[config.mk]
export PLATFORM = asap7
export DESIGN_NAME = freq_timer_bank_flat
export DESIGN_NICKNAME = d
export VERILOG_FILES = /design/src/rtl/freq_timer_bank_pkg.sv /design/src/rtl/freq_timer_bank_if.sv /design/src/rtl/freq_timer_channel.sv /design/src/rtl/freq_timer_bank.sv /design/src/flat_wrapper.sv
export SDC_FILE = /design/constraint.sdc
export NUM_CORES = 1
export LEC_CHECK = 0
export ABC_CLOCK_PERIOD_IN_PS = 290
export CAP_MARGIN = 5
export CORE_AREA = 0.8 0.8 12.4 12.6
export CORNER = BC
export DETAILED_ROUTE_END_ITERATION = 7
export DIE_AREA = 0 0 13.2 13.4
export DONT_BUFFER_PORTS = 1
export SKIP_CTS_REPAIR_TIMING = 1
export SYNTH_ARGS = -nofsm -noshare
export SYNTH_HDL_FRONTEND = slang
export SYNTH_HIERARCHICAL = 1
export SYNTH_MINIMUM_KEEP_SIZE = 0
export SYNTH_SLANG_ARGS = --single-unit
[constraint.sdc]
# times in ps, capacitances in fF
create_clock -name clk -period 290 [get_ports clk]
set_input_delay 29 -clock clk [delete_from_list [all_inputs] [get_ports clk]]
set_output_delay 29 -clock clk [all_outputs]
set_load 1 [all_outputs]
[src/rtl/freq_timer_bank_pkg.sv]
// ---------------------------------------------------------------------------
// freq_timer_bank_pkg
//   Shared timer constants and types for the frequency timer bank. The
//   sound-channel blocks import the same package, so they use the same
//   default counter width and prescale ratio.
//
//   Contents:
//     FTB_NUM_CH_DEF    default number of timer channels
//     FTB_WIDTH_DEF     default counter / freq register width
//     FTB_PRESCALE_DEF  default shared prescaler divide ratio
//     ch_state_e        per-channel run state
//     presc_width()     bit width needed for a 0..PRESCALE-1 counter
// ---------------------------------------------------------------------------
package freq_timer_bank_pkg;

    localparam int FTB_NUM_CH_DEF   = 4;
    localparam int FTB_WIDTH_DEF    = 11;
    localparam int FTB_PRESCALE_DEF = 4;

    typedef enum logic {
        CH_IDLE = 1'b0,
        CH_RUN  = 1'b1
    } ch_state_e;

    // A divide ratio of 1 still needs a 1-bit counter. That counter simply
    // stays at zero.
    function automatic int presc_width(input int p);
        return (p > 1) ? $clog2(p) : 1;
    endfunction

endpackage : freq_timer_bank_pkg

[src/rtl/freq_timer_bank_if.sv]
// ---------------------------------------------------------------------------
// freq_timer_bank_if
//   Control and status bundle between a sound-channel controller (master)
//   and the frequency timer bank (slave).
//
//   Signals (all NUM_CH wide unless noted):
//     en       master->slave  per-channel enable (level)
//     trig     master->slave  per-channel restart strobe, one clk wide
//     oneshot  master->slave  1 = stop after first expiry, 0 = periodic
//     freq     master->slave  NUM_CH*WIDTH reload values, ch i at [i*WIDTH +: WIDTH]
//     tick     slave->master  one-clk pulse per expiry
//     active   slave->master  channel running
//     count    slave->master  NUM_CH*WIDTH counter readback
// ---------------------------------------------------------------------------
interface freq_timer_bank_if
    import freq_timer_bank_pkg::*;
#(
    parameter int NUM_CH = FTB_NUM_CH_DEF,
    parameter int WIDTH  = FTB_WIDTH_DEF
);

    logic [NUM_CH-1:0]       en;
    logic [NUM_CH-1:0]       trig;
    logic [NUM_CH-1:0]       oneshot;
    logic [NUM_CH*WIDTH-1:0] freq;
    logic [NUM_CH-1:0]       tick;
    logic [NUM_CH-1:0]       active;
    logic [NUM_CH*WIDTH-1:0] count;

    modport master (
        output en,
        output trig,
        output oneshot,
        output freq,
        input  tick,
        input  active,
        input  count
    );

    modport slave (
        input  en,
        input  trig,
        input  oneshot,
        input  freq,
        output tick,
        output active,
        output count
    );

endinterface : freq_timer_bank_if

[src/rtl/freq_timer_channel.sv]
// ---------------------------------------------------------------------------
// freq_timer_channel
//   One up-counting frequency timer. On each shared prescaler strobe the
//   counter advances by one. When a strobe arrives with the counter at
//   all-ones, the channel expires: it reloads from i_freq and pulses o_tick.
//   The period is therefore 2^WIDTH - freq strobes.
//
//   Ports:
//     clk        system clock
//     rst_n      asynchronous active-low reset
//     i_stb      shared prescaler strobe
//     i_en       enable (level); 0 stops the channel and freezes the count
//     i_trig     restart strobe; loads freq and starts the channel
//     i_oneshot  1 = return to idle on expiry
//     i_freq     reload value
//     o_tick     registered one-clk expiry pulse
//     o_active   channel running
//     o_count    current counter value
//
//   state   | meaning
//   --------+-----------------------------------------------------------
//   CH_IDLE | stopped; count holds its last value; waits for trig with en=1
//   CH_RUN  | counting on strobes; reloads and ticks at all-ones
// ---------------------------------------------------------------------------
module freq_timer_channel
    import freq_timer_bank_pkg::*;
#(
    parameter int WIDTH = FTB_WIDTH_DEF
) (
    input  logic             clk,
    input  logic             rst_n,
    input  logic             i_stb,
    input  logic             i_en,
    input  logic             i_trig,
    input  logic             i_oneshot,
    input  logic [WIDTH-1:0] i_freq,
    output logic             o_tick,
    output logic             o_active,
    output logic [WIDTH-1:0] o_count
);

    ch_state_e        r_state;
    ch_state_e        w_state_nxt;
    logic [WIDTH-1:0] r_count;
    logic [WIDTH-1:0] w_count_nxt;
    logic             r_tick;
    logic             w_tick_nxt;
    logic             w_expire;

    assign w_expire = (r_state == CH_RUN) && i_stb && (r_count == '1);

    always_ff @(posedge clk or negedge rst_n) begin
        if (!rst_n) begin
            r_state <= CH_IDLE;
            r_count <= '0;
            r_tick  <= 1'b0;
        end else begin
            r_state <= w_state_nxt;
            r_count <= w_count_nxt;
            r_tick  <= w_tick_nxt;
        end
    end

    // The order of the branches sets the priority: disable, then restart,
    // then expiry, then count. A trig on the same edge as an expiry
    // therefore suppresses that tick.
    always_comb begin
        w_state_nxt = r_state;
        w_count_nxt = r_count;
        w_tick_nxt  = 1'b0;
        if (!i_en) begin
            w_state_nxt = CH_IDLE;
        end else if (i_trig) begin
            w_state_nxt = CH_RUN;
            w_count_nxt = i_freq;
        end else if (w_expire) begin
            // freq and oneshot are sampled here, so changes made during a
            // period do not disturb that period.
            w_tick_nxt  = 1'b1;
            w_count_nxt = i_freq;
            if (i_oneshot) begin
                w_state_nxt = CH_IDLE;
            end
        end else if ((r_state == CH_RUN) && i_stb) begin
            w_count_nxt = r_count + WIDTH'(1);
        end
    end

    assign o_tick   = r_tick;
    assign o_active = (r_state == CH_RUN);
    assign o_count  = r_count;

endmodule : freq_timer_channel

[src/rtl/freq_timer_bank.sv]
// ---------------------------------------------------------------------------
// freq_timer_bank
//   NUM_CH independent frequency timers driven by one shared prescaler.
//   The prescaler runs freely from 0 to PRESCALE-1 and strobes every channel
//   in the cycle where it reaches PRESCALE-1. A trig does not reset the
//   prescaler, so the first period after a trig can be up to PRESCALE-1
//   clks short.
//
//   Parameters:
//     NUM_CH    number of timer channels
//     WIDTH     counter / freq width
//     PRESCALE  shared prescaler divide ratio (>= 1)
//
//   Ports:
//     clk    system clock
//     rst_n  asynchronous active-low reset
//     bus    slave side of freq_timer_bank_if (en/trig/oneshot/freq in,
//            tick/active/count out)
// ---------------------------------------------------------------------------
module freq_timer_bank
    import freq_timer_bank_pkg::*;
#(
    parameter int NUM_CH   = FTB_NUM_CH_DEF,
    parameter int WIDTH    = FTB_WIDTH_DEF,
    parameter int PRESCALE = FTB_PRESCALE_DEF
) (
    input  logic               clk,
    input  logic               rst_n,
    freq_timer_bank_if.slave   bus
);

    localparam int            PW   = presc_width(PRESCALE);
    localparam logic [PW-1:0] PMAX = PW'(PRESCALE - 1);

    logic [PW-1:0]           r_presc;
    logic                    w_stb;
    logic [NUM_CH-1:0]       w_tick;
    logic [NUM_CH-1:0]       w_active;
    logic [NUM_CH*WIDTH-1:0] w_count;

    assign w_stb = (r_presc == PMAX);

    always_ff @(posedge clk or negedge rst_n) begin
        if (!rst_n) begin
            r_presc <= '0;
        end else if (w_stb) begin
            r_presc <= '0;
        end else begin
            r_presc <= r_presc + PW'(1);
        end
    end

    for (genvar i = 0; i < NUM_CH; i++) begin : g_ch
        freq_timer_channel #(
            .WIDTH (WIDTH)
        ) u_ch (
            .clk       (clk),
            .rst_n     (rst_n),
            .i_stb     (w_stb),
            .i_en      (bus.en[i]),
            .i_trig    (bus.trig[i]),
            .i_oneshot (bus.oneshot[i]),
            .i_freq    (bus.freq[i*WIDTH +: WIDTH]),
            .o_tick    (w_tick[i]),
            .o_active  (w_active[i]),
            .o_count   (w_count[i*WIDTH +: WIDTH])
        );
    end

    assign bus.tick   = w_tick;
    assign bus.active = w_active;
    assign bus.count  = w_count;

endmodule : freq_timer_bank

[src/flat_wrapper.sv]
// flat-port wrapper written by rule: the top's interface ports become plain ports
module freq_timer_bank_flat import freq_timer_bank_pkg::*;
#(
    parameter int NUM_CH   = FTB_NUM_CH_DEF,
    parameter int WIDTH    = FTB_WIDTH_DEF,
    parameter int PRESCALE = FTB_PRESCALE_DEF
)
  (clk, rst_n, bus_en, bus_trig, bus_oneshot, bus_freq, bus_tick, bus_active, bus_count);
  freq_timer_bank_if #(.NUM_CH(NUM_CH), .WIDTH(WIDTH)) bus_i ();
  input  logic clk;
  input  logic rst_n;
  input wire logic [$bits(bus_i.en)-1:0] bus_en;
  input wire logic [$bits(bus_i.trig)-1:0] bus_trig;
  input wire logic [$bits(bus_i.oneshot)-1:0] bus_oneshot;
  input wire logic [$bits(bus_i.freq)-1:0] bus_freq;
  output wire logic [$bits(bus_i.tick)-1:0] bus_tick;
  output wire logic [$bits(bus_i.active)-1:0] bus_active;
  output wire logic [$bits(bus_i.count)-1:0] bus_count;
  assign bus_i.en = bus_en;
  assign bus_i.trig = bus_trig;
  assign bus_i.oneshot = bus_oneshot;
  assign bus_i.freq = bus_freq;
  assign bus_tick = bus_i.tick;
  assign bus_active = bus_i.active;
  assign bus_count = bus_i.count;
  freq_timer_bank #(.NUM_CH(NUM_CH), .WIDTH(WIDTH), .PRESCALE(PRESCALE)) u_core (.clk(clk), .rst_n(rst_n), .bus(bus_i));
endmodule
[asap7_excerpts/config.mk]
# Some lines of asap7/config.mk
# The design's config.mk overrides what is set with ?=.
export DONT_USE_CELLS          = *x1p*_ASAP7* *xp*_ASAP7*
export DONT_USE_CELLS          += SDF* ICG*
export IO_PLACER_H             ?= M4
export IO_PLACER_V             ?= M5
export MIN_ROUTING_LAYER       ?= M2
export MIN_CLK_ROUTING_LAYER   ?= M4
export MAX_ROUTING_LAYER       ?= M7
[asap7_excerpts/tech.lef]
# Some lines of asap7/lef/asap7_tech_1x_201209.lef
LAYER M1
  TYPE ROUTING ;
  DIRECTION VERTICAL ;
  PITCH 0.036 ;
  WIDTH 0.018 ;
END M1
LAYER M2
  TYPE ROUTING ;
  DIRECTION HORIZONTAL ;
  WIDTH 0.018 ;
  PITCH 0.045 0.036 ;
END M2
LAYER M3
  TYPE ROUTING ;
  DIRECTION VERTICAL ;
  PITCH 0.036 ;
  WIDTH 0.018 ;
END M3
LAYER M4
  TYPE ROUTING ;
  DIRECTION HORIZONTAL ;
  PITCH 0.048 ;
  WIDTH 0.024 ;
END M4
LAYER M5
  TYPE ROUTING ;
  DIRECTION VERTICAL ;
  PITCH 0.048 ;
  WIDTH 0.024 ;
END M5
LAYER M6
  TYPE ROUTING ;
  DIRECTION HORIZONTAL ;
  PITCH 0.064 ;
  WIDTH 0.032 ;
END M6
LAYER M7
  TYPE ROUTING ;
  DIRECTION VERTICAL ;
  PITCH 0.064 ;
  WIDTH 0.032 ;
  TYPE ROUTING ;
  DIRECTION VERTICAL ;
END M7
# Some lines of asap7/lef/asap7sc7p5t_28_R_1x_220121a.lef
SITE asap7sc7p5t
  CLASS CORE ;
  SIZE 0.054 BY 0.270 ;
END asap7sc7p5t
[asap7_excerpts/setRC.tcl]
# Some lines of asap7/setRC.tcl
# Resistance in kohm and capacitance in fF, per um of wire. Final timing uses extracted values instead.
set_layer_rc -layer M2 -resistance 4.62311E-02 -capacitance 1.84542E-01
set_layer_rc -layer M3 -resistance 3.63251E-02 -capacitance 1.53955E-01
set_layer_rc -layer M4 -resistance 2.03083E-02 -capacitance 1.89434E-01
set_layer_rc -layer M5 -resistance 1.93005E-02 -capacitance 1.71593E-01
set_layer_rc -layer M6 -resistance 1.18619E-02 -capacitance 1.76146E-01
set_layer_rc -layer M7 -resistance 1.25311E-02 -capacitance 1.47030E-01
set_wire_rc -signal -resistance 3.23151E-02 -capacitance 1.73323E-01
set_wire_rc -clock -resistance 5.13971E-02 -capacitance 1.44549E-01
[asap7_excerpts/cells.lib]
/* Parts of the Liberty data used for synthesis and timing (excerpt, values as in the source).
   Cells: for some kinds of gate, the type with the most instances after synthesis (run 1). Some
   cells of the worst setup path after layout (run 1) are included. Some of that path's arcs have
   their delay table, with only the index points near the path's slews and loads. Where several
   tables fit an arc's edges, the slowest sets its delay; tables that set no delay on this path are
   left out. Further tables are examples, with their first few index points only. All files have the
   units and conditions of the first. Other cells, attributes and tables are omitted. */
/* asap7/lib/NLDM/asap7sc7p5t_INVBUF_RVT_FF_nldm_220122.lib.gz */
library (asap7sc7p5t_INVBUF_RVT_FF_nldm_211120) {
  delay_model : table_lookup;
  capacitive_load_unit (1,ff);
  leakage_power_unit : "1pW";
  time_unit : "1ps";
  voltage_unit : "1V";
  nom_temperature : 0;
  nom_voltage : 0.77;
  operating_conditions (PVT_0P77V_0C) {
    process : 1;
    temperature : 0;
    voltage : 0.77;
  }
  lu_table_template (delay_template_7x7_x1) {
    variable_1 : input_net_transition;
    variable_2 : total_output_net_capacitance;
  }
  cell (INVx1_ASAP7_75t_R) {
    area : 0.04374;
    leakage_power () {
      value : 32.6162;
    }
    pin (Y) {
      direction : output;
      function : "!A";
      timing () {
        related_pin : "A";
        timing_sense : negative_unate;
        timing_type : combinational;
        cell_fall (delay_template_7x7_x1) {
          index_1 ("40, 80");
          index_2 ("0.72, 1.44");
          values ( \
            "9.35102, 13.0167", \
            "11.6061, 16.525" \
          );
        }
      }
    }
    pin (A) {
      direction : input;
      capacitance : 0.683716;
      rise_capacitance : 0.683678;
      fall_capacitance : 0.683716;
    }
  }
}
/* asap7/lib/NLDM/asap7sc7p5t_OA_RVT_FF_nldm_211120.lib.gz */
library (asap7sc7p5t_OA_RVT_FF_nldm_211120) {
  lu_table_template (delay_template_7x7_x1) {
    variable_1 : input_net_transition;
    variable_2 : total_output_net_capacitance;
  }
  cell (OA211x2_ASAP7_75t_R) {
    area : 0.11664;
    pin (Y) {
      direction : output;
      function : "(A1 * B * C) + (A2 * B * C)";
      timing () {
        related_pin : "C";
        timing_sense : positive_unate;
        timing_type : combinational;
        when : "(A1 * A2 * B)";
        cell_fall (delay_template_7x7_x1) {
          index_1 ("5, 10, 20");
          index_2 ("1.44, 2.88");
          values ( \
            "27.1437, 30.0481", \
            "28.6706, 31.5883", \
            "31.9513, 34.8739" \
          );
        }
      }
    }
    pin (A1) {
      direction : input;
      capacitance : 0.541166;
      rise_capacitance : 0.536639;
      fall_capacitance : 0.541166;
    }
    pin (A2) {
      direction : input;
      capacitance : 0.570419;
      rise_capacitance : 0.570067;
      fall_capacitance : 0.570419;
    }
    pin (B) {
      direction : input;
      capacitance : 0.437017;
      rise_capacitance : 0.437017;
      fall_capacitance : 0.430291;
    }
    pin (C) {
      direction : input;
      capacitance : 0.447261;
      rise_capacitance : 0.447261;
      fall_capacitance : 0.439142;
    }
  }
}
/* asap7/lib/NLDM/asap7sc7p5t_SIMPLE_RVT_FF_nldm_211120.lib.gz */
library (asap7sc7p5t_SIMPLE_RVT_FF_nldm_250407) {
  lu_table_template (delay_template_7x7) {
    variable_1 : input_net_transition;
    variable_2 : total_output_net_capacitance;
  }
  cell (AND3x1_ASAP7_75t_R) {
    area : 0.08748;
    cell_leakage_power : 64.4823;
    leakage_power () {
      value : 64.4823;
    }
    pin (Y) {
      direction : output;
      function : "(A * B * C)";
    }
    pin (A) {
      direction : input;
      capacitance : 0.653322;
      rise_capacitance : 0.652422;
      fall_capacitance : 0.653322;
    }
    pin (B) {
      direction : input;
      capacitance : 0.612447;
      rise_capacitance : 0.612447;
      fall_capacitance : 0.601276;
    }
    pin (C) {
      direction : input;
      capacitance : 0.645417;
      rise_capacitance : 0.645417;
      fall_capacitance : 0.633478;
    }
  }
  cell (NOR2x1_ASAP7_75t_R) {
    area : 0.08748;
    pin (Y) {
      direction : output;
      function : "(!A * !B)";
      timing () {
        related_pin : "B";
        timing_sense : negative_unate;
        timing_type : combinational;
        cell_rise (delay_template_7x7) {
          index_1 ("20, 40, 80");
          index_2 ("5.76, 11.52");
          values ( \
            "23.8618, 38.6546", \
            "30.0901, 45.1159", \
            "39.0425, 57.5385" \
          );
        }
      }
    }
    pin (A) {
      direction : input;
      capacitance : 1.08944;
      rise_capacitance : 1.05275;
      fall_capacitance : 1.08944;
    }
    pin (B) {
      direction : input;
      capacitance : 1.10419;
      rise_capacitance : 1.10419;
      fall_capacitance : 1.10223;
    }
  }
  cell (OR3x1_ASAP7_75t_R) {
    area : 0.08748;
    cell_leakage_power : 72.8067;
    leakage_power () {
      value : 72.8067;
    }
    pin (Y) {
      direction : output;
      function : "(A) + (B) + (C)";
      timing () {
        related_pin : "C";
        timing_sense : positive_unate;
        timing_type : combinational;
        cell_fall (delay_template_7x7) {
          index_1 ("20, 40, 80");
          index_2 ("0.72, 1.44");
          values ( \
            "22.3352, 24.8895", \
            "24.8863, 27.5249", \
            "28.8688, 31.6153" \
          );
        }
      }
    }
    pin (A) {
      direction : input;
      capacitance : 0.653695;
      rise_capacitance : 0.653695;
      fall_capacitance : 0.652467;
    }
    pin (B) {
      direction : input;
      capacitance : 0.613187;
      rise_capacitance : 0.60146;
      fall_capacitance : 0.613187;
    }
    pin (C) {
      direction : input;
      capacitance : 0.646268;
      rise_capacitance : 0.633163;
      fall_capacitance : 0.646268;
    }
  }
}
/* asap7/lib/NLDM/asap7sc7p5t_SEQ_RVT_FF_nldm_220123.lib */
library (asap7sc7p5t_SEQ_RVT_FF_nldm_220123) {
  lu_table_template (delay_template_7x7) {
    variable_1 : input_net_transition;
    variable_2 : total_output_net_capacitance;
  }
  power_lut_template (passive_power_template_7x1) {
    variable_1 : input_transition_time;
  }
  cell (DFFASRHQNx1_ASAP7_75t_R) {
    area : 0.37908;
    leakage_power () {
      value : 190.671;
    }
    pin (QN) {
      direction : output;
      function : "IQN";
      timing () {
        related_pin : "CLK";
        timing_sense : non_unate;
        timing_type : rising_edge;
        cell_fall (delay_template_7x7) {
          index_1 ("10, 20, 40");
          index_2 ("2.88, 5.76, 11.52");
          values ( \
            "48.2945, 57.9249, 73.4601", \
            "51.0991, 60.73, 76.2625", \
            "55.2367, 64.8754, 80.4174" \
          );
        }
      }
    }
    pin (CLK) {
      direction : input;
      capacitance : 0.503152;
      rise_capacitance : 0.503152;
      fall_capacitance : 0.502958;
      internal_power () {
        when : "(!D * !RESETN * !SETN * !QN)";
        rise_power (passive_power_template_7x1) {
          index_1 ("5, 10");
          values ( \
            "0.3345, 0.32966" \
          );
        }
      }
    }
    pin (D) {
      direction : input;
      capacitance : 0.623429;
      rise_capacitance : 0.623429;
      fall_capacitance : 0.620511;
    }
    pin (RESETN) {
      direction : input;
      capacitance : 0.802909;
      rise_capacitance : 0.802909;
      fall_capacitance : 0.800303;
    }
    pin (SETN) {
      direction : input;
      capacitance : 1.16446;
      rise_capacitance : 1.16211;
      fall_capacitance : 1.16446;
    }
    ff (IQN,IQNN) {
      clear : "!SETN";
      clocked_on : "CLK";
      next_state : "!D";
      preset : "!RESETN";
    }
  }
}
# After elaboration in Yosys (flattened, before gate mapping)
# Index checks and enable logic that the tools add are counted.
# W data, S select, Z words.
# classes
n_reduce_logical,20
muxes,41
n_eq_ne,13
addsub,5
# op_table
op,n
$mux W11,12
$add A11 B1 Y11 const B,4
$eq A11 B11 Y1 const B,4
$mux W1,28
$ne A3 B1 Y1 const B,8
$reduce_and A2 Y1,8
$reduce_bool A3 Y1,4
$logic_and A1 B1 Y1,8
$add A2 B1 Y2 const B,1
$eq A2 B2 Y1 const B,1
$mux W2,1
# totals
elab_cells,92
out_inout_bits,52
inputBits,58
reg_bits,54

# Depth between registers and ports, before layout
# Gate-level depths: netlist (run 1).
# logic_depth
word_depth,6
mapped_depth,8
depth_no_buf,6

# By module
# The synthesis (run 1) kept the hierarchy.
# modules_own_cells
module,area_each_um2,instances,seq_area_each_um2,cells_each
freq_timer_channel,12.772,4,4.928,99
freq_timer_bank,1.064,1,0.758,5

# Least setup slack after synthesis (run 1)
# Ideal clock, no wire load.
# synth_path
kind,reg-to-reg
startpoint,register u_core.r_presc[0]
endpoint,register u_core.g_ch[0].u_ch.r_count[8]
required_ps,284.1
path_slack_ps,76.3
setup_time_ps,5.9
path_stages_with_launch,8
path_buffers,1
period_less_slack_ps,213.7
t_arrival_ps,207.7
path_cell_list,DFFASRHQNx1 NOR2x1 INVx1 OR5x2 OA21x2 BUFx6f OR3x1 OA211x2
# synth_via
elab_chain_len,5
elab_cells_between_ends,7
classes_between,eq/ne: 1; mux: 2; reduce/logical: 4
# synth_rtl
element,line_no,rtl
from (decl),freq_timer_bank.sv:35,logic [PW-1:0] r_presc;
from (signal assigned),freq_timer_bank.sv:49,r_presc <= r_presc + PW'(1);
$eq A2 B2 Y1 *,freq_timer_bank.sv:41,assign w_stb = (r_presc == PMAX);
via u_core.w_stb,freq_timer_bank.sv:36,logic w_stb;
$logic_and A1 B1 Y1 *,"freq_timer_channel.sv:50, freq_timer_channel.sv:84",
$logic_and A1 B1 Y1,freq_timer_channel.sv:50,assign w_expire = (r_state == CH_RUN) && i_stb && (r_count == '1);
$reduce_bool A3 Y1 (no source line) / $mux W11 (equally long branches),--,
$reduce_and A2 Y1 (no source line) / $mux W11 (equally long branches),--,
to (signal assigned),freq_timer_channel.sv:59,r_count <= w_count_nxt;
to (decl),freq_timer_channel.sv:44,logic [WIDTH-1:0] r_count;
# The timed path passes the listed nets; every way through them passes the cells marked *.
# A chain may end at the register's enable or synchronous reset.

# Final worst setup path (run 1)
# layout_path
startpoint,register u_core.r_presc[0]
endpoint,register u_core.g_ch[2].u_ch.r_count[0]
# layout_via
elab_chain_len,5
elab_cells_between_ends,7
classes_between,eq/ne: 1; mux: 2; reduce/logical: 4
# layout_rtl
element,line_no
$eq A2 B2 Y1 *,freq_timer_bank.sv:41
via u_core.w_stb,freq_timer_bank.sv:36
$logic_and A1 B1 Y1 *,"freq_timer_channel.sv:50, freq_timer_channel.sv:84"
$logic_and A1 B1 Y1,freq_timer_channel.sv:50
$reduce_bool A3 Y1 (no source line) / $mux W11 (equally long branches),--
$reduce_and A2 Y1 (no source line) / $mux W11 (equally long branches),--
to (signal assigned),freq_timer_channel.sv:59
to (decl),freq_timer_channel.sv:44
# Marked as above.

# The excerpt's cells in the synthesized netlist (run 1)
# synth_cells_by_type
lib_cell,n,total_area_um2
INVx1,60,2.624
DFFASRHQNx1,54,20.470
OR3x1,52,4.549
AND3x1,36,3.149
NOR2x1,21,1.837
OA211x2,16,1.866
other types (19),162,17.656
all cells,401,52.153

# Cell delays on the worst setup path of the routed design (run 1)
# With extracted wires. A load is pins plus wire; the timer also models wire resistance, so a delay can differ from the table's value at that load.
# layout_path_start
kind,reg-to-reg
launch_clk_at_ps,43.8
# layout_arcs
lib_cell,pins,edge_in_out,input_wire_delay_ps,in_slew_ps,output_load_fF,cell_delay_ps
DFFASRHQNx1,CLK to QN,rise to fall,0.0,20.9,3.73,53.9
NOR2x1,B to Y,fall to rise,0.3,32.2,7.33,31.3
INVx1,A to Y,rise to fall,0.8,50.0,0.58,9.1
OR5x2,D to Y,fall to fall,0.0,12.0,3.80,44.8
OA21x2,A2 to Y,fall to fall,0.3,21.0,11.17,33.0
OR3x1,C to Y,fall to fall,4.0,37.2,0.54,23.9
OA211x2,C to Y,fall to fall,0.0,8.2,0.85,26.9
# layout_path_end
t_arrival_ps,272.4
required_ps,331.8
path_slack_ps,59.4

==> results of run 1 <==
## how the worst min path moves through the flow
stage                         from                                         end  cells after the start  slack [ps]
CTS                          rst_n  u_core/g_ch[0].u_ch/o_count[5]$_DFFE_PN0P_                      0         -39
detailed placement           rst_n  u_core/g_ch[0].u_ch/o_count[5]$_DFFE_PN0P_                      0          13
global route        bus_oneshot[2]    u_core/g_ch[2].u_ch/o_active$_DFFE_PN0P_                      3         0.3
global placement             rst_n  u_core/g_ch[0].u_ch/o_count[5]$_DFFE_PN0P_                      0          13
floorplan                    rst_n    u_core/g_ch[0].u_ch/o_active$_DFFE_PN0P_                      0          12
finish              bus_oneshot[2]    u_core/g_ch[2].u_ch/o_active$_DFFE_PN0P_                      3           3
## per-layer routing
layer	vias up	wire, um	GRT usage [%]
M1	1518	-	-
M2	2251	424	17.0
M3	290	570	14.8
M4	65	133	3.74
M5	0	54	3.11
M6	0	0	0
M7	-	0	0
## area by class of cell
cell class	count	area (um^2)	area share (%)
tie	54	2.36	4.01
clock buffer	8	0.991	1.68
sequential	54	20.5	34.7
tap	86	2.51	4.25
multi-input combinational	258	26.0	44.1
inverter	64	2.86	4.85
timing repair buffer	52	3.79	6.43
## synth_stat cells (12+ instances only)
| cell | number |
|---|---|
| AND2x2_ASAP7_75t_R | 24 |
| AND3x1_ASAP7_75t_R | 36 |
| AO21x1_ASAP7_75t_R | 20 |
| BUFx6f_ASAP7_75t_R | 16 |
| DFFASRHQNx1_ASAP7_75t_R | 54 |
| INVx1_ASAP7_75t_R | 60 |
| NOR2x1_ASAP7_75t_R | 21 |
| OA211x2_ASAP7_75t_R | 16 |
| OA21x2_ASAP7_75t_R | 16 |
| OAI21x1_ASAP7_75t_R | 16 |
| OR3x1_ASAP7_75t_R | 52 |
| OR4x1_ASAP7_75t_R | 12 |
## worst min-delay path: cells and delay by family
family,cells,cell delay [ps]
AOI/OAI and AO/OA,2,20
buffers and inverters,1,12
## registers in the layout (all words and copies together) (netlist names)
register	cells
u_core/g_ch.u_ch/o_count	44
u_core/g_ch.u_ch/o_active	4
u_core/g_ch.u_ch/o_tick	4
u_core/r_presc	2
## kinds of logic (layout without fill, tap and decap cells)
group | after synthesis | after routing | synth area share, %
simple gates | 161 | 161 | 28.3
xor+xnor | 1 | 1 | 0.335
other cells | 5 | 54 | 0.419
flops | 54 | 54 | 39.3
buf+inv | 84 | 124 | 10.5
compound gates | 96 | 96 | 21.1
## power by group through the flow
stage	combinational, mW	sequential [mW]	clock, mW
2_1_floorplan	0.238	0.359	0
3_3_place_gp	0.230	0.374	0
3_5_place_dp	0.233	0.374	0
4_1_cts	0.233	0.367	0.181
5_1_grt	0.269	0.373	0.190
6_report	0.256	0.368	0.176
==> flow_results.org, run 1 <==
** Logic synthesis
- After synthesis the netlist holds a flip-flop and latch count of 54.
- Sequential area share after synthesis :: 39.3%
- Async set or reset register ratio after synthesis :: 100%
- Yosys printed 37 warnings.
- The mapped netlist covers 52.2 um^2.
- Synth top area share :: 39.3%
- The netlist uses 25 different library cells.
- Counting every instance in the synthesized netlist gives 401.
- Area leader, netlist :: DFFASRHQNx1_ASAP7_75t_R
- Largest cells by area after synthesis :: DFFASRHQNx1_ASAP7_75t_R 39%, OR3x1_ASAP7_75t_R 8.7%, AND3x1_ASAP7_75t_R 6.0%
- Most instantiated flip-flop cell in the synthesis netlist :: DFFASRHQNx1_ASAP7_75t_R
- A synthesized cell averages 0.130 um^2.

** Power and ir drop
- In this run, flip-flops and latches consume 46.0% of the power.
- Per report_power, the clock group accounts for 22.1% of the total.
- Power density over the cells :: 13600 mW/mm^2
- Leakage power of the design :: 27.7 nW
- Total Power :: 800 uW
- For this design the total switching power over the nets is 286 uW.
- Sw Share :: 35.8%
- Worst ir drop on vdd :: 4.02 mV
- Int Pwr :: 514 uW
- Combinational cells account for 32.0% of the total power.

** Cells and area
- Final Net Count :: 547
- Post-layout util :: 43.9%
- Compared with the post-synthesis result, the final layout area differs by 13.1%.
- The post-route netlist has 28.6% of its cells at a drive strength greater than 1.
- Most common cell after layout, fill and taps aside :: INVx1_ASAP7_75t_R
- Once layout is done, the placed cells without fillers occupy 59.0 um^2.
- Count of antenna diodes in the layout :: 0
- Commonest non-fill, non-tap cells in the layout :: 60 x INVx1_ASAP7_75t_R, 54 x DFFASRHQNx1_ASAP7_75t_R, 54 x TIEHIx1_ASAP7_75t_R, 53 x BUFx2_ASAP7_75t_R, 52 x OR3x1_ASAP7_75t_R
- Filler Cell Count :: 707
- Number of cells in the finished layout apart from fillers :: 576

** Detailed routing
- Number of detailed-routing iterations run before antenna repair :: 4
- Drt wl/cell :: 2.05 um
- Detail Route Antenna Nets :: 0
- Dividing the detail-routed via count by the number of cells gives 7.16.
- In the routed design, unresolved DRC markers number 0.
- Iteration-0 DRC count of the detailed router :: 105
- Routed via count :: 4124
- The routed design has 1180 um of wire.

** Clock tree
- Worst skew pair latency :: 45 ps
- Clock-pin slew was measured on the worst setup and hold paths at 22 ps.
- The H-tree generated during clock tree synthesis spans 2 levels.
- Buffers inserted during clock tree synthesis total 5.
- Clock sink count :: 54
- The root buffer cell chosen for the clock tree is BUFx4_ASAP7_75t_R.
- Clock tree from TritonCTS :: built
- The clock passes through at most 2 buffers.

** Global route
- Global routing used 7.84% of the available tracks across all layers.
- Entering global routing, the biggest net connects 55 pins.
- After global routing the overflow that remains totals 0.
- Global-route wire length before repair :: 1770 um
- Via count of the first global-routing pass :: 3535

** Placement
- The congestion estimate from routability-driven global placement came to 0.515.
- Quantity of I/O buffers inserted on ports :: 0
- OpenSTA, run right after detailed placement, puts the worst setup slack at 62.5 ps.
- After legalization and detailed placement, the total HPWL measured 840 um.
- Area after detailed placement :: 54.2 um^2
- Counting tap cells, the placed design contains a total of 516 instances.

** Setup path
- Number of buffer and inverter stages on the critical path :: 1
- At the worst endpoint, the required time is 332 ps.
- The largest individual stage delay along the critical path comes from the cell DFFASRHQNx1_ASAP7_75t_R.
- Number of cells on the worst reg-to-reg path :: 6
- Max stage delay on crit path :: 54 ps
- Reg2reg end :: u_core/g_ch[2].u_ch/o_count[0]$_DFFE_PN0P_
- At the worst endpoint, the arrival time is 272 ps.
- Critical path depth in cells :: 6
- Worst setup slack for register-to-register paths :: 59 ps
- Crit path max fanout :: 12
- The critical path is of the reg -> reg type.
- Crit. Startpoint :: u_core/r_presc[0]$_DFF_PN0_
- Cell family with most CP delay :: simple AND/OR/NAND/NOR gates
- Element type at the critical path start :: flop
- Crit path to :: u_core/g_ch[2].u_ch/o_count[0]$_DFFE_PN0P_
- The startpoint identified for the worst register-to-register timing path is u_core/r_presc[0]$_DFF_PN0_.
- Worst Setup End Kind :: flop
- Sequence of cells on the critical path :: NOR2x1 > INVx1 > OR5x2 > OA21x2 > OR3x1 > OA211x2

** Floorplanning
- The die covers 177 um^2.
- From left edge to right edge, the die measures 13.2 um.
- Vertical extent of the die :: 13.4 um
- The floorplan step defined a core boundary enclosing 134 um^2.
- 110 I/O pins were placed.
- Initial cell density of the core :: 38.9%
- The initialized floorplan defines 43 standard-cell rows.

** STA
- Clock Skews :: 3.39 ps
- At the pin with the least slew margin, the transition time is 191 ps.
- Across all setup checks in the final design, the least slack found is 59.4 ps.
- Final TNS setup :: 0 ps
- The total count of max-transition violations in the final report was 0.
- Setup violations remaining at the end of the flow were counted as 0.
- For this run, the top clock speed supported by timing is 4.34 GHz.
- Setup repair after global routing left no endpoint under its margin.
- Worst hold slack :: 2.62 ps
- After layout, the worst path uses 79.5% of the clock period.
- The number of hold violations in the final report came to 0.
- Counting I/O delays and the setup requirement, the final critical path takes 231 ps.
- Tightest slew margin relative to the limit :: 40.4%

** Outcome
- Result of the run :: finished clean

** Flow run
- Max-cap viol count :: 0

** Min path
- The path class of the tightest hold or removal check is in -> reg.
No activity file was read; power rests on OpenSTA's default activity.
==> run 2, diff against run 1 <==
--- a/config.mk
+++ b/config.mk
@@ -5,7 +5,7 @@
 export SDC_FILE = /design/constraint.sdc
 export NUM_CORES = 1
 export LEC_CHECK = 0
-export ABC_CLOCK_PERIOD_IN_PS = 290
+export ABC_CLOCK_PERIOD_IN_PS = 225
 export CAP_MARGIN = 5
 export CORE_AREA = 0.8 0.8 12.4 12.6
 export CORNER = BC
==> constraint.sdc (replaced) <==
# times in ps, capacitances in fF
create_clock -name clk -period 225 [get_ports clk]
set_input_delay 22.5 -clock clk [delete_from_list [all_inputs] [get_ports clk]]
set_output_delay 22.5 -clock clk [all_outputs]
set_load 1 [all_outputs]
==> run 2 against run 1 <==
  * Clock power grew 17%
  * Non-clock buffer count grew 59
  * Combinational power grew 54%
  * Die area is the same
  * Flip-flop and latch count is the same
  * Largest power group unchanged
  * Critical path type unchanged
  * Final cell count grew 10%
  * Power grew 32%
  * Register-to-register slack lost 55 ps
  * Fmax grew 4.5%
  * Via count grew 5.5%
  * First-iteration DRC count grew 2.9%
  * Sequential power grew 23%
  * Largest cell class unchanged
==> flow_results.org, run 2 (synthesis results as in run 1) <==
** Clock tree
- Clock H-tree levels :: 2 (unchanged)
- TritonCTS built the clock tree.
- The clock insertion delay at the later pin of the skew report is 46 ps (about the same).
- In this run the clock root is driven by a BUFx4_ASAP7_75t_R.
- The clock buffer count from CTS is 5 (unchanged).
- Clock sink count :: 54 (unchanged)
- Maximum clock path buffer count :: 2 (unchanged)
- Register clock-pin slew on the reported worst setup and hold paths :: 23 ps (about the same)

** Floorplanning
- The core area is 134 um^2 (unchanged).
- The number of top-level design ports came to 110 (unchanged).
- The horizontal die dimension was 13.2 um (unchanged).
- The initial standard-cell utilization of the core came to 38.9% (unchanged).
- Total die area :: 177 um^2 (unchanged)
- Vertical extent of the die :: 13.4 um (unchanged)
- The total number of placement rows came to 43 (unchanged).

** STA
- The number of hold violations in the final report was 0 (unchanged).
- Tightest slew margin relative to the limit :: 41.7% (+1.4 points)
- Total count of max-transition violations in the final report :: 0 (unchanged)
- Unrepaired setup endpoints after global routing :: no
- The portion of the clock cycle consumed by the worst path in the final layout is 98.1% (+19 points).
- The setup skew after layout was 2.63 ps (-0.765 ps).
- Highest achievable clock rate :: 4.53 GHz (+4.5%)
- The total negative slack came to 0 ps (unchanged).
- The count of endpoints failing setup in the final report was 0 (unchanged).
- The worst-margin pin slew was 186 ps (-4.41 ps).
- Clock period minus final worst setup slack :: 221 ps (-9.83 ps)

** Power and ir drop
- Worst ir drop on vdd :: 4.83 mV (+20%)
- The design internal power is 664 uW (+29%).
- The part of the total power dissipated in the clock network was 19.5% (-2.6 points).
- The leakage power of the design is 31.5 nW (+14%).
- Power density over the cells :: 16600 mW/mm^2 (+23%)
- Portion of total power attributed to combinational logic :: 37.4% (+5.4 points)
- Sw Share :: 37.1% (+1.3 points)
- Net load switching power :: 391 uW (+37%)
- Total Power :: 1.06 mW (+32%)
- Power share of the sequential group :: 43.0% (-3.0 points)

** Setup path
- Crit. Startpoint :: u_core/r_presc[1]$_DFF_PN0_
- Worst Setup End Kind :: flop
- The worst setup path is of the reg -> reg kind.
- In this run the critical register-to-register path is launched from u_core/r_presc[1]$_DFF_PN0_.
- The required time of the critical path was 267 ps (-65 ps).
- Data arrival time of the critical path :: 263 ps (-9 ps)
- STA classifies the critical path startpoint as a flop.
- The largest fanout on the critical path is 12 (unchanged).

** Cells and area
- Flip-flop count of the largest register after layout :: 44 (unchanged)
- The antenna diode instance count was 0 (unchanged).
- Compared with the post-synthesis result, the final layout area differs by 21.6%.
- The post-layout net count is 606 (+11%).
- Most common cell after layout, fill and taps aside :: BUFx2_ASAP7_75t_R
- Fraction of final layout cells sized beyond drive strength 1 :: 36.4% (+7.9 points)
- The library cells used most frequently in the layout, excluding fill and tap cells, are 93 x BUFx2_ASAP7_75t_R, 60 x INVx1_ASAP7_75t_R, 54 x DFFASRHQNx1_ASAP7_75t_R, 54 x TIEHIx1_ASAP7_75t_R, 52 x OR3x1_ASAP7_75t_R.
- Number of cells in the finished layout apart from fillers :: 635 (+10%)

** Detailed routing
- The via count was 4350 (+5.5%).
- The iteration-0 DRC count of the detailed router was 108 (+2.9%).
- The mean routed wirelength per cell was 1.95 um (-5.1%).
- Number of detailed-routing iterations run before antenna repair :: 3 (-1)
- Detail Route M3 WL :: 587 um (+3.0%)
- Routed wire length on M4 :: 138 um (+3.8%)
- The remaining number of nets flagged by the antenna check after routing was 0 (unchanged).
- Per-cell via count in the routed design :: 6.85 (-4.3%)
- Drt total wl :: 1240 um (+4.6%)
- Wire length the detailed router placed on M2 :: 457 um (+7.8%)
- DRC violation count after routing :: 0 (unchanged)

** Global route
- Via count of the first global-routing pass :: 3623 (+2.5%)
- M4 Use GR :: 3.94% (+0.20 points)
- The maximum number of pins on one net before global-route repair is 55 (unchanged).
- Overall fraction of global-route tracks in use :: 8.05% (+0.21 points)
- M2 demand-to-capacity share in global routing :: 17.5% (+0.58 points)
- Global-route wire length before repair :: 1810 um (+2.1%)
- The M3 track demand over resource in global routing was 15.4% (+0.53 points).
- The layer flagged by global routing as most heavily used is M2.
- The overflow left after global routing is 0 (unchanged).

** Flow run
- The number of violations of the max-capacitance limit was 0 (unchanged).

** Outcome
- The run finished with clean final reports.

** Placement
- The total instance count after detailed placement is 534 (+3.5%).
- Final weighted congestion of routability-driven global placement :: 0.550 (+6.7%)
- The count of buffers inserted at the top-level ports is 0 (unchanged).
- The total half-perimeter wirelength after legalization and detailed placement was 855 um (+1.7%).

** Min path
- Worst hold path type :: in -> reg
- Worst min-delay path startpoint :: bus_freq[5]
run 2: final cells by class:
| class | count | area (um^2) |
|---|---|---|
| clock buffer | 6 | 0.685 |
| timing repair buffer | 111 | 8.35 |
| clock inverter | 2 | 0.146 |
| multi-input combinational | 258 | 26.0 |
| sequential | 54 | 20.5 |
| fill | 743 | 70.7 |
| tie | 54 | 2.36 |
| tap | 86 | 2.51 |
| inverter | 64 | 2.86 |
run 2: final timing paths:
| check | to | slack (ps) | cells past startpoint |
|---|---|---|---|
| worst max-delay path | u_core/g_ch[1].u_ch/o_count[0]$_DFFE_PN0P_ | 4 | 6 |
| worst min-delay path | u_core/g_ch[0].u_ch/o_count[5]$_DFFE_PN0P_ | 2 | 3 |
| worst max register to register | u_core/g_ch[1].u_ch/o_count[0]$_DFFE_PN0P_ | 4 | 6 |
| worst min register to register | u_core/g_ch[2].u_ch/o_count[7]$_DFFE_PN0P_ | 45 | 1 |
| max in group asynchronous | u_core/g_ch[3].u_ch/o_count[4]$_DFFE_PN0P_ | 181 | 1 |
| min in group asynchronous | u_core/g_ch[0].u_ch/o_count[5]$_DFFE_PN0P_ | 9 | 1 |
run 2: per-stage QoR:
stage	worst slack, ps	hold slack (ps)	cell area, um^2	util [%]
after global routing	0.564	0.170	63.4	47.3
after CTS	-1.70	-45.3	56.6	42.2
after global placement	5.87	6.53	55.8	41.6
final	4.22	1.78	63.4	47.3
after floorplan	11.3	5.60	54.3	-
after detailed placement	2.55	6.71	55.8	41.6
run 2: power by group through the flow:
stage,Clock [mW],Combinational (mW),Sequential [mW]
after floorplan,0,0.306,0.463
after global placement,0,0.344,0.463
after detailed placement,0,0.346,0.464
after CTS,0.209,0.347,0.454
after global routing,0.219,0.415,0.460
final,0.206,0.395,0.454
run 2: worst max-delay path, cell delays in order (launching register included):
cell and delay [ps]:
DFFASRHQNx1_ASAP7_75t_R 56, NOR2x2_ASAP7_75t_R 20, INVx1_ASAP7_75t_R 8, OR5x2_ASAP7_75t_R 44
OA21x2_ASAP7_75t_R 34, OR3x1_ASAP7_75t_R 24, OA211x2_ASAP7_75t_R 27
run 2: layer usage:
metal	vias up	share of wire, %
M3	321	47
M7	-	0
M5	0	4.2
M2	2323	37
M4	70	11
M1	1636	-
M6	0	0
==> run 3, diff against run 2 <==
--- a/config.mk
+++ b/config.mk
@@ -12,6 +12,7 @@
 export DETAILED_ROUTE_END_ITERATION = 7
 export DIE_AREA = 0 0 13.2 13.4
 export DONT_BUFFER_PORTS = 1
+export GPL_TIMING_DRIVEN = 0
 export SKIP_CTS_REPAIR_TIMING = 1
 export SYNTH_ARGS = -nofsm -noshare
 export SYNTH_HDL_FRONTEND = slang
==> run 3 against run 2 <==
  * Clock skew rose by 0.39 ps
  * Cell area rose by 3.0%
  * Critical path type unchanged
  * First-iteration DRC count fell by 19%
  * Largest power group unchanged
  * Worst setup slack got worse by 1.8 ps
==> flow_results.org, run 3 (synthesis results as in run 1) <==
** Outcome
- Result of the run :: finished clean

** Power and ir drop
- Portion of total power attributed to combinational logic :: 36.7% (-0.7 points)
- Int Pwr :: 706 uW (+6.4%)
- The worst voltage drop across the vdd grid was 4.99 mV (+3.2%).
- The switching share of total power came to 35.4% (-1.7 points).
- Leakage power of the design :: 33.8 nW (+7.4%)
- The power per cell area came to 16700 mW/mm^2 (+0.54%).
- Net load switching power :: 386 uW (-1.3%)
- Power share of the sequential group :: 42.2% (-0.8 points)
- Share of total power in the clock network :: 21.1% (+1.6 points)

** Detailed routing
- Detail Route M3 WL :: 598 um (+1.9%)
- DRC violation count after routing :: 0 (unchanged)
- The wire length on M2 was 460 um (+0.66%).
- The average via count per standard cell came to 6.83 (-0.35%).
- The wire length on M4 is 131 um (-5.1%).
- Detail Route Antenna Nets :: 0 (unchanged)
- Routed via count :: 4403 (+1.2%)
- Drt total wl :: 1240 um (+0.40%)
- The total iterations of the first detailed-routing run was 4 (+1).
- The mean routed wirelength per cell was 1.92 um (-1.2%).
- The iteration-0 DRC count of the detailed router was 88 (-19%).

** Global route
- The number of global-route vias before repair is 3736 (+3.1%).
- Overall fraction of global-route tracks in use :: 8.27% (+0.22 points)
- The global-route wire length before repair was 1880 um (+4.0%).
- Maximum number of pins on one net before global-route repair :: 55 (unchanged)
- Remaining global-route overflow :: 0 (unchanged)

** STA
- Highest achievable clock rate :: 4.49 GHz (-0.79%)
- The setup skew after layout came to 3.01 ps (+0.386 ps).
- Final TNS setup :: 0 ps (unchanged)
- The max-slew headroom at the worst pin came to 43.6% (+1.9 points).
- The total count of max-transition violations in the final report came to 0 (unchanged).
- The worst-margin pin slew came to 180 ps (-6.11 ps).
- The minimum clock period after layout was 223 ps (+1.76 ps).
- The minimum setup slack in the final design was 2.47 ps (-1.76 ps).
- The number of hold violations in the final report is 0 (unchanged).
- Fraction of the cycle the final worst path needs :: 98.9% (+0.78 points)
- Setup Viol. Count Final :: 0 (unchanged)
- Setup repair after global routing could not meet its margin everywhere.

** Setup path
- The reg-to-reg setup timing slack is 2 ps (-2 ps).
- Number of cells on the worst reg-to-reg path :: 7 (+1)
- The worst setup path is launched from a flop.
- The startpoint identified for the worst register-to-register timing path is u_core/g_ch[0].u_ch/o_count[2]$_DFFE_PN0P_.
- Worst path slowest cell :: DFFASRHQNx1_ASAP7_75t_R
- Sequence of cells on the critical path :: OR3x2 > OR4x1 > BUFx6f > OA21x2 > BUFx6f > OR3x1 > OA211x2
- Number of buffer and inverter stages on the critical path :: 2 (+1)
- The delay contributed by the slowest stage of the critical path came to 54 ps (-2 ps).
- The endpoint identified for the worst register-to-register timing path is u_core/g_ch[0].u_ch/o_count[8]$_DFFE_PN0P_.
- The worst setup path is of the reg -> reg kind.
- The largest fanout on the critical path was 10 (-2).
- The worst setup path is captured at a flop.
- Data required time of the critical path :: 266 ps (about the same)
- Cell family with most CP delay :: simple AND/OR/NAND/NOR gates
- Dominant cell type by count on the critical path :: BUFx6f_ASAP7_75t_R
- Data arrival time of the critical path :: 264 ps (about the same)

** Floorplanning
- The core area came to 134 um^2 (unchanged).
- Core Rows :: 43 (unchanged)
- Ports :: 110 (unchanged)
- The height of the chip came to 13.4 um (unchanged).
- Total die area :: 177 um^2 (unchanged)
- The initial standard-cell utilization of the core was 38.9% (unchanged).
- The horizontal die dimension came to 13.2 um (unchanged).

** Min path
- In this run the most critical hold path is launched from bus_freq[27].
- The number of cells on the worst hold path was 3 (unchanged).
- Worst hold path type :: in -> reg
- Worst Hold Path EP :: u_core/g_ch[2].u_ch/o_count[5]$_DFFE_PN0P_

** Cells and area
- Fraction of final layout cells sized beyond drive strength 1 :: 37.9% (+1.5 points)
- Flip-flop count of the largest register after layout :: 44 (unchanged)
- From synthesis to final layout, the design area changed by 25.2%.
- The area of the multi-input gates is 26.1 um^2 (+0.11%).
- The number of fill cells in the layout was 716 (-3.6%).
- The area occupied by registers came to 20.5 um^2 (unchanged).
- Leaving out fill and tap cells, the most frequent cell in the layout is BUFx2_ASAP7_75t_R.
- Leaving out fill and tap cells, the most frequent cells in the layout are 98 x BUFx2_ASAP7_75t_R, 60 x INVx1_ASAP7_75t_R, 54 x DFFASRHQNx1_ASAP7_75t_R, 54 x TIEHIx1_ASAP7_75t_R, 50 x OR3x1_ASAP7_75t_R.
- The antenna diode instance count was 0 (unchanged).
- Final Net Count :: 616 (+1.7%)

** Placement
- The count of buffers inserted at the top-level ports is 0 (unchanged).
- Final weighted congestion of routability-driven global placement :: 0.528 (-3.9%)
- DPL Wire Length :: 883 um (+3.3%)
- Post-Place Setup Slack :: -5.64 ps (-8.19 ps)

** Clock tree
- Cell at the root of the clock tree :: BUFx4_ASAP7_75t_R
- Clock tree from TritonCTS :: built
- The maximum buffer depth of the clock tree is 2 (unchanged).
- Clock sink count :: 54 (unchanged)
- The post-CTS clock slew at the launch and capture registers of the worst setup and hold paths is 23 ps (about the same).
- The clock buffer count from CTS is 5 (unchanged).
- Worst skew pair latency :: 45 ps (about the same)
- Clock H-tree levels :: 2 (unchanged)

** Flow run
- Max-cap viol count :: 0 (unchanged)
## run 3: per-stage QoR
step | util, % | hold slack [ps] | total power, mW | cell area, um^2 | cells
after floorplan | - | 5.60 | 0.769 | 54.3 | 450
after global placement | 42.3 | 6.51 | 0.804 | 56.8 | 536
after detailed placement | 42.3 | 6.86 | 0.807 | 56.8 | 536
after CTS | 43.1 | -44.7 | 1.03 | 57.8 | 544
after global routing | 48.7 | -0.0529 | 1.13 | 65.3 | 645
final | 48.7 | 1.65 | 1.09 | 65.3 | 645
## run 3: worst max path at each step
| stage | start | end | slack (ps) | cells past startpoint |
|---|---|---|---|---|
| after floorplan | u_core/r_presc[0]$_DFF_PN0_ | u_core/g_ch[0].u_ch/o_count[8]$_DFFE_PN0P_ | 11 | 7 |
| after global placement | u_core/r_presc[0]$_DFF_PN0_ | u_core/g_ch[2].u_ch/o_count[8]$_DFFE_PN0P_ | -6 | 7 |
| after detailed placement | u_core/r_presc[0]$_DFF_PN0_ | u_core/g_ch[0].u_ch/o_count[8]$_DFFE_PN0P_ | -6 | 7 |
| after CTS | u_core/r_presc[0]$_DFF_PN0_ | u_core/g_ch[0].u_ch/o_count[8]$_DFFE_PN0P_ | -9 | 7 |
| after global routing | u_core/g_ch[0].u_ch/o_count[2]$_DFFE_PN0P_ | u_core/g_ch[0].u_ch/o_count[8]$_DFFE_PN0P_ | -0.05 | 7 |
| final | u_core/g_ch[0].u_ch/o_count[2]$_DFFE_PN0P_ | u_core/g_ch[0].u_ch/o_count[8]$_DFFE_PN0P_ | 2 | 7 |
## run 3: cell type report
cell class,count,share of cell area [%]
Buffer,19,3.80
Clock buffer,8,1.52
Inverter,64,4.38
Multi-Input combinational cell,258,39.9
Sequential cell,54,31.3
Tap cell,86,3.84
Tie cell,54,3.62
Timing Repair Buffer,102,11.6
## run 3: worst reg2reg max path, stage delays in order, from the launching register on
cell and delay, ps:
DFFASRHQNx1_ASAP7_75t_R 54, OR3x2_ASAP7_75t_R 33, OR4x1_ASAP7_75t_R 30, BUFx6f_ASAP7_75t_R 16
OA21x2_ASAP7_75t_R 21, BUFx6f_ASAP7_75t_R 17, OR3x1_ASAP7_75t_R 21, OA211x2_ASAP7_75t_R 25
## run 3: power by group through the flow
stage | logic, mW | clock network (mW) | registers [mW]
5_1_grt | 0.423 | 0.244 | 0.466
6_report | 0.401 | 0.231 | 0.461
3_5_place_dp | 0.335 | 0 | 0.472
2_1_floorplan | 0.306 | 0 | 0.463
3_3_place_gp | 0.332 | 0 | 0.472
4_1_cts | 0.336 | 0.233 | 0.463
## run 3: routing by layer
metal  track usage (%)  share of wire, %  up-vias
M6                   0                 0        0
M7                   0                 0        -
M5                3.13               4.0        0
M1                   -                 -     1655
M3                15.8                48      303
M4                3.94                11       61
M2                17.9                37     2384
